`src/rtl/stack_ctrl_pkg.sv`:
```
// Shared constants and FSM encoding for the stack_top sequencer.
package stack_ctrl_pkg;
    localparam int STK_KERNEL = 3;
    localparam int STK_COL_W  = 9;

    typedef enum logic [1:0] {
        S_IDLE  = 2'd0,
        S_FILL  = 2'd1,
        S_RUN   = 2'd2,
        S_DRAIN = 2'd3
    } state_t;
endpackage

```
`src/rtl/stack_pos_cnt.sv`:
```
// Column/row position counter for one frame; col wraps at width-1 and bumps row.
// Latency: position is registered, flags are combinational from it.
// Backpressure: advances only on inc, so stalls simply hold the position.
module stack_pos_cnt #(
    parameter int COL_W = 9
) (
    input  logic             clk,
    input  logic             rst_n,
    input  logic             clr,
    input  logic             inc,
    input  logic [COL_W-1:0] width,
    input  logic [COL_W-1:0] height,
    output logic [COL_W-1:0] col,
    output logic [COL_W-1:0] row,
    output logic             row_last,
    output logic             frame_last
);
    localparam logic [COL_W-1:0] ONE = COL_W'(1);

    assign row_last   = (col == width - ONE);
    assign frame_last = row_last && (row == height - ONE);

    always_ff @(posedge clk or negedge rst_n) begin
        if (!rst_n) begin
            col <= '0;
            row <= '0;
        end else if (clr) begin
            col <= '0;
            row <= '0;
        end else if (inc) begin
            if (row_last) begin
                col <= '0;
                row <= row + ONE;
            end else begin
                col <= col + ONE;
            end
        end
    end
endmodule

```
`src/rtl/stack_ctrl.sv`:
```
// Sequencer for the stack_top pair: accepts column beats, drives en/col, presents KERNEL-row windows.
// Latency: stk_en same cycle as accept; out_valid one cycle after accept (buf_out read latency 1).
// Backpressure: one-entry output stage, in_ready drops while it is full and out_ready is low.
// Optional STACK_CTRL_PERF_EN adds stall_cnt / bp_cnt counters.
module stack_ctrl
    import stack_ctrl_pkg::*;
#(
    parameter int KERNEL = STK_KERNEL,
    parameter int COL_W  = STK_COL_W
) (
    input  logic             clk,
    input  logic             rst_n,
    input  logic             start,
    input  logic [COL_W-1:0] cfg_width,
    input  logic [COL_W-1:0] cfg_height,
    input  logic             in_valid,
    output logic             in_ready,
    output logic             stk_en,
    output logic [COL_W-1:0] stk_col,
    output logic             out_valid,
    input  logic             out_ready,
    output logic [COL_W-1:0] out_col,
    output logic             busy,
    output logic             frame_done,
    output logic             cfg_err
`ifdef STACK_CTRL_PERF_EN
    ,
    output logic [15:0]      stall_cnt,
    output logic [15:0]      bp_cnt
`endif
);
    localparam logic [COL_W-1:0] KMIN     = COL_W'(KERNEL);
    localparam logic [COL_W-1:0] FILL_ROW = COL_W'(KERNEL - 2);

    state_t           state, state_nxt;
    logic [COL_W-1:0] w_r, h_r;
    logic [COL_W-1:0] col_cnt, row_cnt;
    logic             row_last, frame_last;
    logic             accept, cfg_bad, start_ok, load, out_fire, drain_done;

    assign cfg_bad    = (cfg_width == '0) || (cfg_height < KMIN);
    assign start_ok   = start && (state == S_IDLE) && !cfg_bad;
    assign accept     = in_valid && in_ready;
    assign stk_en     = accept;
    assign stk_col    = col_cnt;
    assign busy       = (state != S_IDLE);
    assign out_fire   = out_valid && out_ready;
    assign load       = accept && (state == S_RUN);
    assign drain_done = (state == S_DRAIN) && (!out_valid || out_ready);

    stack_pos_cnt #(.COL_W(COL_W)) u_pos (
        .clk        (clk),
        .rst_n      (rst_n),
        .clr        (start_ok),
        .inc        (accept),
        .width      (w_r),
        .height     (h_r),
        .col        (col_cnt),
        .row        (row_cnt),
        .row_last   (row_last),
        .frame_last (frame_last)
    );

    always_comb begin
        state_nxt = state;
        in_ready  = 1'b0;
        case (state)
            S_IDLE: begin
                if (start_ok) state_nxt = S_FILL;
            end
            S_FILL: begin
                in_ready = 1'b1;
                if (accept && row_last && (row_cnt == FILL_ROW)) state_nxt = S_RUN;
            end
            S_RUN: begin
                in_ready = !out_valid || out_ready;
                if (accept && frame_last) state_nxt = S_DRAIN;
            end
            S_DRAIN: begin
                if (drain_done) state_nxt = S_IDLE;
            end
            default: state_nxt = S_IDLE;
        endcase
    end

    always_ff @(posedge clk or negedge rst_n) begin
        if (!rst_n) begin
            state      <= S_IDLE;
            w_r        <= '0;
            h_r        <= '0;
            out_valid  <= 1'b0;
            out_col    <= '0;
            frame_done <= 1'b0;
            cfg_err    <= 1'b0;
        end else begin
            state      <= state_nxt;
            frame_done <= drain_done;
            cfg_err    <= start && (state == S_IDLE) && cfg_bad;
            if (start_ok) begin
                w_r <= cfg_width;
                h_r <= cfg_height;
            end
            // a load in the same cycle as a drain keeps the stage full with the new column
            if (load) begin
                out_valid <= 1'b1;
                out_col   <= col_cnt;
            end else if (out_fire) begin
                out_valid <= 1'b0;
            end
        end
    end

`ifdef STACK_CTRL_PERF_EN
    always_ff @(posedge clk or negedge rst_n) begin
        if (!rst_n) begin
            stall_cnt <= '0;
            bp_cnt    <= '0;
        end else if (start_ok) begin
            stall_cnt <= '0;
            bp_cnt    <= '0;
        end else begin
            if (busy && !in_valid && in_ready && (stall_cnt != 16'hFFFF))
                stall_cnt <= stall_cnt + 16'd1;
            if (out_valid && !out_ready && (bp_cnt != 16'hFFFF))
                bp_cnt <= bp_cnt + 16'd1;
        end
    end
`endif
endmodule
```
`config.mk`:
```
export PLATFORM = asap7
export DESIGN_NAME = stack_ctrl
export DESIGN_NICKNAME = d
export VERILOG_FILES = /design/src/rtl/stack_ctrl_pkg.sv /design/src/rtl/stack_pos_cnt.sv /design/src/rtl/stack_ctrl.sv
export SDC_FILE = /design/constraint.sdc
export NUM_CORES = 1
export LEC_CHECK = 0
export BUFFER_PORTS_ARGS = -buffer_cell BUFx2_ASAP7_75t_R
export CAP_MARGIN = 25
export CORE_ASPECT_RATIO = 1.75
export CORE_MARGIN = 1.5
export CORE_UTILIZATION = 26
export CORNER = TC
export CTS_CLUSTER_SIZE = 10
export DETAILED_ROUTE_END_ITERATION = 6
export PLACE_DENSITY = 0.42
export SLEW_MARGIN = 20
export SYNTH_ARGS = -nofsm -noshare
export SYNTH_HDL_FRONTEND = slang
export SYNTH_HIERARCHICAL = 1
export SYNTH_MINIMUM_KEEP_SIZE = 0
export SYNTH_SLANG_ARGS = --single-unit
```
`constraint.sdc`:
```
# times in ps, capacitances in fF
create_clock -name clk -period 549 [get_ports clk]
set_input_delay 54.9 -clock clk [delete_from_list [all_inputs] [get_ports clk]]
set_output_delay 54.9 -clock clk [all_outputs]
set_load 5 [all_outputs]
```
==> summary.txt, run 1 <==
Outcome
  • Status: finished clean

Logic synthesis
  • Yosys cell types: 41
  • Cells after synthesis: 344
  • Ranking of synthesized cells by area: DFFASRHQNx1 41%, INVx1 5.9%, AND3x1 5.5%
  • Synth top area share: 41.1%
  • #FFs+latches synth: 50
  • Avg Cell Area, Syn: 0.134 µm²
  • Mapped Area: 46.1 µm²
  • Ys Warns: 33
  • Sequential area share after synthesis: 41.1%
  • Area leader, netlist: DFFASRHQNx1

Die
  • Floorplan row count: 64
  • DIE WIDTH: 13.1 µm
  • Top Ports: 47
  • Core Box Area: 174 µm²
  • Starting Density: 26.6%
  • Die H: 20.6 µm
  • Die area: 269 µm²

Clocking
  • Clock-pin slew on the worst setup and hold paths: 30 ps
  • H-Tree Depth: 2
  • Clock Sinks: 50
  • Latest clock arrival within the worst-skew pair: 60 ps
  • Setup bufs post-CTS: 0
  • Gates resized, CTS repair: 0
  • Clock Path Buffers: 2
  • TritonCTS clock tree: done
  • Cts hold-fix bufs: 0
  • Cts bufs inserted: 5
  • Root Driver: BUFx4

Cells and area
  • Register area: 19.0 µm²
  • Multi-input logic area: 22.9 µm²
  • Diodes inserted: 0
  • Number of nets in the layout: 460
  • Share of layout cells above drive strength 1: 30.6%
  • Commonest non-fill, non-tap cell in the layout: INVx1
  • Area growth syn-to-layout: 21.0%
  • Final core utilization: 32.1%
  • Most frequent cells in the layout: 62 x INVx1, 50 x DFFASRHQNx1, 50 x TIEHIx1, 48 x BUFx2, 29 x AND3x1
  • Fill cell total of the finished layout: 846

Timing
  • RSZ-0062 raised after global routing: no
  • Final period util: 85.5%
  • Slew HR: 44.0%
  • Setup violators final: 0
  • PnR worst setup slack: 79.8 ps
  • Layout Skew: 4.38 ps
  • Fmax: 2130 MHz
  • Final hold vios: 0
  • Clock period minus worst slack: 469 ps
  • WHS: 7.43 ps
  • Max-slew violation count: 0
  • Worst slew pin tran: 179 ps
  • Setup TNS Final: 0 ps

Route
  • Drt first pass iters: 2
  • Initial drt markers: 57
  • Routed WL: 1.08 mm
  • # DRC: 0
  • Post-route ant nets: 0
  • Routed via count: 3355
  • WL per Instance: 1.91 µm
  • DR vias/cell: 5.93

Placement
  • Detailed placement HPWL: 843 µm
  • Input/output buffers: 46
  • Global placement routability congestion: 0.507
  • Pre-CTS WS: 82.3 ps

GRT
  • Congestion Overflow GR: 0
  • Vias in the first global route: 3130
  • First-pass GRT wire length: 1.66 mm
  • Largest net degree at the start of global routing: 51
  • GRT Total Usage: 4.89%

Power and ir drop
  • LEAKAGE: 42.0 nW
  • Clock power frac: 20.2%
  • Sw frac: 41.2%
  • Internal power: 0.189 mW
  • Share of power burned in registers: 38.1%
  • Pwr dens: 5770 mW/mm²
  • Max VDD drop: 2.13 mV
  • Sw Pwr: 0.133 mW
  • Combinational share of power: 41.7%

Worst setup path
  • Critical Path, Cell by Cell: AND3x1, OA31x2, NAND2x2, INVx1, NOR2x1, OR4x1, OR3x1, OR2x2, XNOR2x2, AND2x2
  • Critical Path Start Type: register
  • Crit. End Element: register
  • CP arrival: 515 ps
  • CP max-delay cell: DFFASRHQNx1
  • Critical Path Max Stage Delay: 89 ps
  • Setup Crit Path Kind: register to register
  • Req. time, crit path: 595 ps
  • Buf/Inv on CP: 1
  • CP delay by family, top: simple AND/OR/NAND/NOR gates
  • CP Max Fanout: 14

Min path
  • HP Class: primary input to register

Job
  • Max-Cap Viols: 0
cell usage after synthesis (all sizes together):
cell and count:
XOR2 7, AO31 1, AOI21 3, AND2 9, NAND2 21, AO21 24
AOI22 1, OR5 6, INV 63, NOR2 10, AND5 3, XNOR2 10
OR4 20, AO32 5, OAI21 7, AO211 1, DFFASRHQN 50, NAND3 2
OA31 1, OA33 2, OR3 18, BUF 14, AND3 33, OA211 6
AND4 3, OR2 8, NOR3 2, OA21 11, AOI211 1, TIEHI 2
state kept, by name (all words and copies together), names as in the netlist:
signal,flops
w_r,9
cfg_err,1
out_valid,1
state,2
out_col,9
frame_done,1
u_pos/col,9
u_pos/row,9
h_r,9
path summary, 6_finish.rpt:
path	start	depth (start not counted)	slack (ps)	end
min in group asynchronous	rst_n	3	18	w_r[6]$_DFFE_PN0P_
min	out_ready	2	7	out_valid$_DFFE_PN0P_
max reg2reg	state[1]$_DFFE_PN0P_	10	80	u_pos/col[8]$_DFFE_PN0P_
max	state[1]$_DFFE_PN0P_	10	80	u_pos/col[8]$_DFFE_PN0P_
max in group asynchronous	rst_n	4	478	u_pos/row[1]$_DFFE_PN0P_
min reg2reg	w_r[4]$_DFFE_PN0P_	1	56	w_r[4]$_DFFE_PN0P_
power by group through the flow:
stage               Combinational, mW  Clock [mW]  Sequential (mW)
floorplan                       0.109           0            0.119
global placement                0.133           0            0.125
detailed placement              0.134           0            0.126
CTS                             0.134      0.0671            0.123
global route                    0.141      0.0697            0.124
finish                          0.134      0.0650            0.122
area by class of cell:
cell class                      count  area share (%)
Clock buffer                        6            1.28
Clock inverter                      2           0.340
Inverter                           63            4.97
Multi-Input combinational cell    215            41.1
Sequential cell                    50            34.0
Tap cell                          128            6.69
Tie cell                           50            3.92
Timing Repair Buffer               52            7.74
cell families (layout without fill, tap and decap cells):
family	Yosys count	in the layout	share of synthesized area, %
simple gates	135	135	28.4
buf+inv	77	123	9.02
compound gates	63	63	15.4
flops	50	50	41.1
xor+xnor	17	17	5.92
other cells	2	50	0.190
layer usage:
| metal | global-route usage (%) | wire length (µm) | vias up | part of all wire [%] |
|---|---|---|---|---|
| M1 | - | - | 1306 | - |
| M2 | 9.30 | 392 | 1915 | 36 |
| M3 | 11.2 | 602 | 105 | 56 |
| M4 | 1.13 | 46 | 29 | 4.3 |
| M5 | 1.83 | 40 | 0 | 3.7 |
| M6 | 0 | 0 | 0 | 0 |
| M7 | 0 | 0 | - | 0 |
metrics by stage:
stage / instance area [µm²] / power, mW / instances
floorplan: 48.2 / 0.228 / 392
global placement: 54.1 / 0.259 / 554
detailed placement: 54.1 / 0.260 / 554
CTS: 55.0 / 0.324 / 562
global route: 55.8 / 0.335 / 566
finish: 55.8 / 0.322 / 566
No activity file was read; power rests on OpenSTA's default activity.
==> run 2, diff against run 1 <==
- CORE_ASPECT_RATIO: 1.75 -> default
==> run 2 against run 1 <==
  * Global-route usage shrank 0.10 points
  * Maximum frequency is 7.0% lower
  * Clock power fell by 13%
  * Largest power group unchanged
  * Final cell count shrank 6.5%
  * Clock skew fell by 0.40 ps
  * Sequential cell count unchanged
  * Setup slack got worse by 36 ps
  * Routed wire length decreased by 5.7%
  * Hold slack gained 2.6 ps
  * Critical path type unchanged
  * Count of clock-buffer cells in the layout grew 1
  * Power decreased by 3.4%
==> summary.txt, run 2 (synthesis results as in run 1) <==
Timing
  • Slew HR: 29.5% (-14 points)
  • Clock period minus worst slack: 505 ps (+35.5 ps)
  • Final hold vios: 0 (unchanged)
  • Max-slew violation count: 0 (unchanged)
  • WHS: 10.0 ps (+2.56 ps)
  • PnR worst setup slack: 44.3 ps (-35.5 ps)
  • Setup violators final: 0 (unchanged)
  • RSZ-0062 raised after global routing: no
  • Setup TNS Final: 0 ps (unchanged)
  • Final period util: 91.9% (+6.5 points)
  • Fmax: 1980 MHz (-7.0%)
  • Layout Skew: 3.98 ps (-0.400 ps)
  • Worst slew pin tran: 225 ps (+46.2 ps)

Clocking
  • Root Driver: BUFx4
  • Gates resized, CTS repair: 0 (unchanged)
  • H-Tree Depth: 2 (unchanged)
  • Setup bufs post-CTS: 0 (unchanged)
  • Clock Sinks: 50 (unchanged)
  • Latest clock arrival within the worst-skew pair: 60 ps (about the same)
  • Clock-pin slew on the worst setup and hold paths: 28 ps (about the same)
  • Clock Path Buffers: 2 (unchanged)
  • TritonCTS clock tree: done
  • Cts hold-fix bufs: 0 (unchanged)
  • Cts bufs inserted: 5 (unchanged)

Route
  • Initial drt markers: 72 (+26%)
  • Drt first pass iters: 4 (+2)
  • # DRC: 0 (unchanged)
  • DR vias/cell: 6.36 (+7.2%)
  • Routed via count: 3363 (+0.24%)
  • Routed WL: 1.02 mm (-5.7%)
  • WL per Instance: 1.93 µm (+0.86%)
  • Post-route ant nets: 0 (unchanged)

Cells and area
  • Register area: 19.0 µm² (unchanged)
  • Number of nets in the layout: 455 (-1.1%)
  • Most frequent cells in the layout: 62 x INVx1, 50 x DFFASRHQNx1, 50 x TIEHIx1, 48 x BUFx2, 29 x AND3x1
  • Share of layout cells above drive strength 1: 29.8% (-0.80 points)
  • Multi-input logic area: 22.9 µm² (unchanged)
  • Commonest non-fill, non-tap cell in the layout: INVx1
  • Final core utilization: 31.2% (-0.89 points)
  • Diodes inserted: 0 (unchanged)
  • Fill cell total of the finished layout: 862 (+1.9%)
  • Area growth syn-to-layout: 16.7%

Worst setup path
  • Crit. End Element: register
  • CP Max Fanout: 19 (+5)
  • Critical Path Start Type: register
  • CP arrival: 549 ps (+34 ps)
  • Setup Crit Path Kind: register to register
  • Req. time, crit path: 593 ps (about the same)

Outcome
  • Status: finished clean

Power and ir drop
  • Share of power burned in registers: 39.4% (+1.3 points)
  • Sw Pwr: 0.128 mW (-3.1%)
  • Clock power frac: 18.1% (-2.1 points)
  • Design Power: 0.311 mW (-3.4%)
  • Sw frac: 41.3% (+0.12 points)
  • Max VDD drop: 1.28 mV (-40%)
  • Combinational share of power: 42.5% (+0.8 points)
  • LEAKAGE: 40.3 nW (-4.0%)
  • Internal power: 0.182 mW (-3.6%)
  • Pwr dens: 5780 mW/mm² (+0.20%)

Die
  • Top Ports: 47 (unchanged)
  • Starting Density: 26.8% (+0.22 points)
  • Floorplan row count: 48 (-25%)
  • Core Box Area: 172 µm² (-0.81%)
  • Die H: 16.3 µm (-21%)
  • DIE WIDTH: 16.3 µm (+25%)
  • Die area: 266 µm² (-1.2%)

Placement
  • Pre-CTS WS: 49.1 ps (-33.2 ps)
  • Detailed placement HPWL: 790 µm (-6.3%)
  • Input/output buffers: 46 (unchanged)
  • Global placement routability congestion: 0.505 (-0.51%)

GRT
  • Vias in the first global route: 3105 (-0.80%)
  • Congestion Overflow GR: 0 (unchanged)
  • GRT Total Usage: 4.79% (-0.10 points)
  • First-pass GRT wire length: 1.64 mm (-1.4%)
  • Largest net degree at the start of global routing: 51 (unchanged)

Job
  • Max-Cap Viols: 0 (unchanged)

Min path
  • HP Class: primary input to register
[run 2: changes by cell type in the layout (fill, tap and decap cells not counted), sizes merged]
cell | before | now
BUF | 58 | 54
INV | 65 | 64
[run 2: worst max-delay path: stages, from the launching register on]
cell and delay, ps:
DFFASRHQNx1 88, AND3x1 50, OA31x2 58, NAND2x2 39, INVx1 45, NOR2x1 33, OR4x1 53, OR3x1 41
OR2x2 29, XNOR2x2 28, AND2x2 19
[run 2: path summary, 6_finish.rpt]
check,slack [ps],cells after the start,end,startpoint
worst max-delay path,44,10,u_pos/col[8]$_DFFE_PN0P_,state[1]$_DFFE_PN0P_
worst min-delay path,10,2,out_valid$_DFFE_PN0P_,out_ready
worst max register to register,44,10,u_pos/col[8]$_DFFE_PN0P_,state[1]$_DFFE_PN0P_
worst min register to register,57,1,w_r[4]$_DFFE_PN0P_,w_r[4]$_DFFE_PN0P_
max in group asynchronous,469,1,u_pos/row[4]$_DFFE_PN0P_,rst_n
min in group asynchronous,34,1,out_col[7]$_DFFE_PN0P_,rst_n
[run 2: per-stage QoR]
| stage | std cells | instance area [µm²] |
|---|---|---|
| after global routing | 529 | 53.8 |
| after detailed placement | 521 | 53.0 |
| after global placement | 521 | 53.0 |
| final | 529 | 53.8 |
| after floorplan | 392 | 48.2 |
| after CTS | 529 | 53.8 |
[run 2: final cells by class]
type	count	share of cell area (%)
Multi-Input combinational cell	215	42.6
Sequential cell	50	35.2
Timing Repair Buffer	47	6.40
Tap cell	96	5.21
Inverter	63	5.15
Tie cell	50	4.07
Clock buffer	7	1.22
Clock inverter	1	0.136
[run 2: power groups by stage]
stage | sequential (mW) | clock [mW] | combinational, mW
6_report | 0.122 | 0.0564 | 0.132
5_1_grt | 0.124 | 0.0620 | 0.139
4_1_cts | 0.123 | 0.0589 | 0.134
3_5_place_dp | 0.125 | 0 | 0.134
3_3_place_gp | 0.125 | 0 | 0.134
2_1_floorplan | 0.119 | 0 | 0.109
[run 2: metal layers]
metal / GRT usage [%] / vias to the layer above / wire [µm]
M4: 1.71 / 35 / 56
M5: 1.37 / 0 / 28
M6: 0 / 0 / 0
M7: 0 / - / 0
M1: - / 1296 / -
M3: 8.96 / 118 / 471
M2: 11.4 / 1914 / 463
==> run 3, diff against run 2 <==
--- a/config.mk
+++ b/config.mk
@@ -11,4 +11,5 @@
 export CORE_UTILIZATION = 26
 export CORNER = TC
+export CTS_BUF_LIST = BUFx8_ASAP7_75t_R BUFx16f_ASAP7_75t_R
 export CTS_CLUSTER_SIZE = 10
 export DETAILED_ROUTE_END_ITERATION = 6
==> constraint.sdc (replaced) <==
# times in ps, capacitances in fF
create_clock -name clk -period 510 [get_ports clk]
set_input_delay 51 -clock clk [delete_from_list [all_inputs] [get_ports clk]]
set_output_delay 51 -clock clk [all_outputs]
set_load 2 [all_outputs]
==> run 3 against run 2 <==
  * Critical path type unchanged
  * Maximum frequency grew 17%
  * Clock power grew 43%
  * Sequential cell count is the same
  * Clock skew shrank 1.0 ps
  * Hold slack gained 6.3 ps
  * Critical path depth is the same
==> summary.txt, run 3 (synthesis results as in run 1) <==
Clocking
  • Cts bufs inserted: 5 (unchanged)
  • Latest clock arrival within the worst-skew pair: 50 ps (-10 ps)
  • Clock Path Buffers: 2 (unchanged)
  • TritonCTS clock tree: done
  • Clock-pin slew on the worst setup and hold paths: 18 ps (-10 ps)
  • H-Tree Depth: 2 (unchanged)
  • Root Driver: BUFx8
  • Setup bufs post-CTS: 0 (unchanged)
  • Cts hold-fix bufs: 0 (unchanged)
  • Clock Sinks: 50 (unchanged)
  • Gates resized, CTS repair: 0 (unchanged)

Die
  • Core Box Area: 172 µm² (unchanged)
  • Top Ports: 47 (unchanged)
  • Starting Density: 26.8% (unchanged)
  • Floorplan row count: 48 (unchanged)
  • DIE WIDTH: 16.3 µm (unchanged)
  • Die H: 16.3 µm (unchanged)
  • Die area: 266 µm² (unchanged)

Power and ir drop
  • Sw Pwr: 0.119 mW (-7.1%)
  • Max VDD drop: 1.59 mV (+25%)
  • Combinational share of power: 36.3% (-6.2 points)
  • Pwr dens: 6140 mW/mm² (+6.2%)
  • Clock power frac: 24.1% (+6.0 points)
  • Sw frac: 35.7% (-5.6 points)
  • Share of power burned in registers: 39.6% (+0.2 points)
  • LEAKAGE: 41.6 nW (+3.3%)
  • Internal power: 0.215 mW (+18%)

Cells and area
  • Number of nets in the layout: 458 (+0.66%)
  • Area growth syn-to-layout: 18.2%
  • Commonest non-fill, non-tap cell in the layout: INVx1
  • Diodes inserted: 0 (unchanged)
  • Most frequent cells in the layout: 63 x INVx1, 50 x DFFASRHQNx1, 50 x TIEHIx1, 46 x BUFx2, 29 x AND3x1
  • Share of layout cells above drive strength 1: 30.0% (+0.25 points)

Route
  • DR WL M4: 64 µm (+14%)
  • Highest routed metal layer: M5
  • Initial drt markers: 56 (-22%)
  • M2 Wirelength: 461 µm (-0.43%)
  • Routed WL: 1.05 mm (+2.8%)
  • WL per Instance: 1.97 µm (+2.3%)
  • # DRC: 0 (unchanged)
  • M3 WL: 495 µm (+5.1%)
  • Post-route ant nets: 0 (unchanged)
  • DR vias/cell: 6.35 (about the same)
  • Drt first pass iters: 4 (unchanged)
  • Routed via count: 3379 (+0.48%)

Worst setup path
  • Setup Crit Path Kind: register to register
  • CP Max Fanout: 14 (-5)
  • Buf/Inv on CP: 1 (unchanged)
  • CP delay by family, top: simple AND/OR/NAND/NOR gates
  • Crit. End Element: register
  • CP max-delay cell: DFFASRHQNx1
  • Critical Path Max Stage Delay: 61 ps (-27 ps)
  • CP arrival: 464 ps (-85 ps)
  • Critical Path Start Type: register
  • Critical Path, Cell by Cell: AND3x1, OA31x2, NAND2x2, INVx1, NOR2x1, OR4x1, OR3x1, OR2x2, XNOR2x2, AND2x2
  • Req. time, crit path: 544 ps (-50 ps)

Timing
  • Setup violators final: 0 (unchanged)
  • Max-slew violation count: 0 (unchanged)
  • Setup TNS Final: 0 ps (unchanged)
  • Clock period minus worst slack: 431 ps (-73.9 ps)
  • Layout Skew: 2.97 ps (-1.00 ps)
  • PnR worst setup slack: 79.2 ps (+34.9 ps)
  • Slew HR: 29.4% (-0.14 points)
  • Final period util: 84.5% (-7.5 points)
  • Fmax: 2320 MHz (+17%)
  • Worst slew pin tran: 226 ps (+0.461 ps)
  • Final hold vios: 0 (unchanged)
  • RSZ-0062 raised after global routing: no

GRT
  • GRT Total Usage: 4.84% (+0.050 points)
  • Vias in the first global route: 3039 (-2.1%)
  • Largest net degree at the start of global routing: 51 (unchanged)
  • First-pass GRT wire length: 1.63 mm (-0.55%)
  • Congestion Overflow GR: 0 (unchanged)

Outcome
  • Status: finished clean

Placement
  • Pre-CTS WS: 76.7 ps (+27.6 ps)
  • Global placement routability congestion: 0.508 (+0.57%)
  • Input/output buffers: 46 (unchanged)
  • Detailed placement HPWL: 794 µm (+0.49%)

Min path
  • HP Class: primary input to register

Job
  • Max-Cap Viols: 0 (unchanged)
## run 3: worst paths after layout
| kind | from | endpoint | slack (ps) | cells past startpoint |
|---|---|---|---|---|
| min in group asynchronous | rst_n | out_col[6]$_DFFE_PN0P_ | 43 | 1 |
| worst min-delay path | out_ready | out_valid$_DFFE_PN0P_ | 16 | 2 |
| worst min register to register | w_r[4]$_DFFE_PN0P_ | w_r[4]$_DFFE_PN0P_ | 58 | 1 |
| worst max-delay path | state[0]$_DFFE_PN0P_ | u_pos/col[8]$_DFFE_PN0P_ | 79 | 10 |
| worst max register to register | state[0]$_DFFE_PN0P_ | u_pos/col[8]$_DFFE_PN0P_ | 79 | 10 |
| max in group asynchronous | rst_n | u_pos/row[8]$_DFFE_PN0P_ | 422 | 1 |
## run 3: stage by stage
stage | util [%] | hold WS (ps) | power [mW] | area [µm²] | cells
floorplan | - | 29.8 | 0.224 | 48.2 | 392
global placement | 31.0 | 58.5 | 0.258 | 53.3 | 524
detailed placement | 31.0 | 58.3 | 0.258 | 53.3 | 524
CTS | 31.6 | 14.6 | 0.339 | 54.5 | 532
global route | 31.6 | 14.9 | 0.351 | 54.5 | 532
finish | 31.6 | 16.3 | 0.334 | 54.5 | 532
## run 3: final cells by class
type	instances	area (µm²)
clock inverters	2	0.102
flip-flops and latches	50	19.0
clock buffers	6	1.05
fillers	863	118
tie cells	50	2.19
multi-input cells	215	22.9
well taps	96	2.80
inverters	63	2.77
repair buffers	50	3.70
## run 3: per-layer routing
| metal | up-vias | GRT usage, % |
|---|---|---|
| M1 | 1302 | - |
| M4 | 29 | 1.67 |
| M2 | 1928 | 11.4 |
| M3 | 120 | 9.13 |
| M6 | 0 | 0 |
| M5 | 0 | 1.45 |
| M7 | - | 0 |
## run 3: power by group through the flow
stage                     clock network, mW  logic (mW)  registers (mW)
after floorplan                           0      0.0967           0.128
after global placement                    0       0.123           0.135
after detailed placement                  0       0.123           0.135
after CTS                            0.0830       0.123           0.133
after global routing                 0.0868       0.129           0.135
final                                0.0804       0.121           0.133
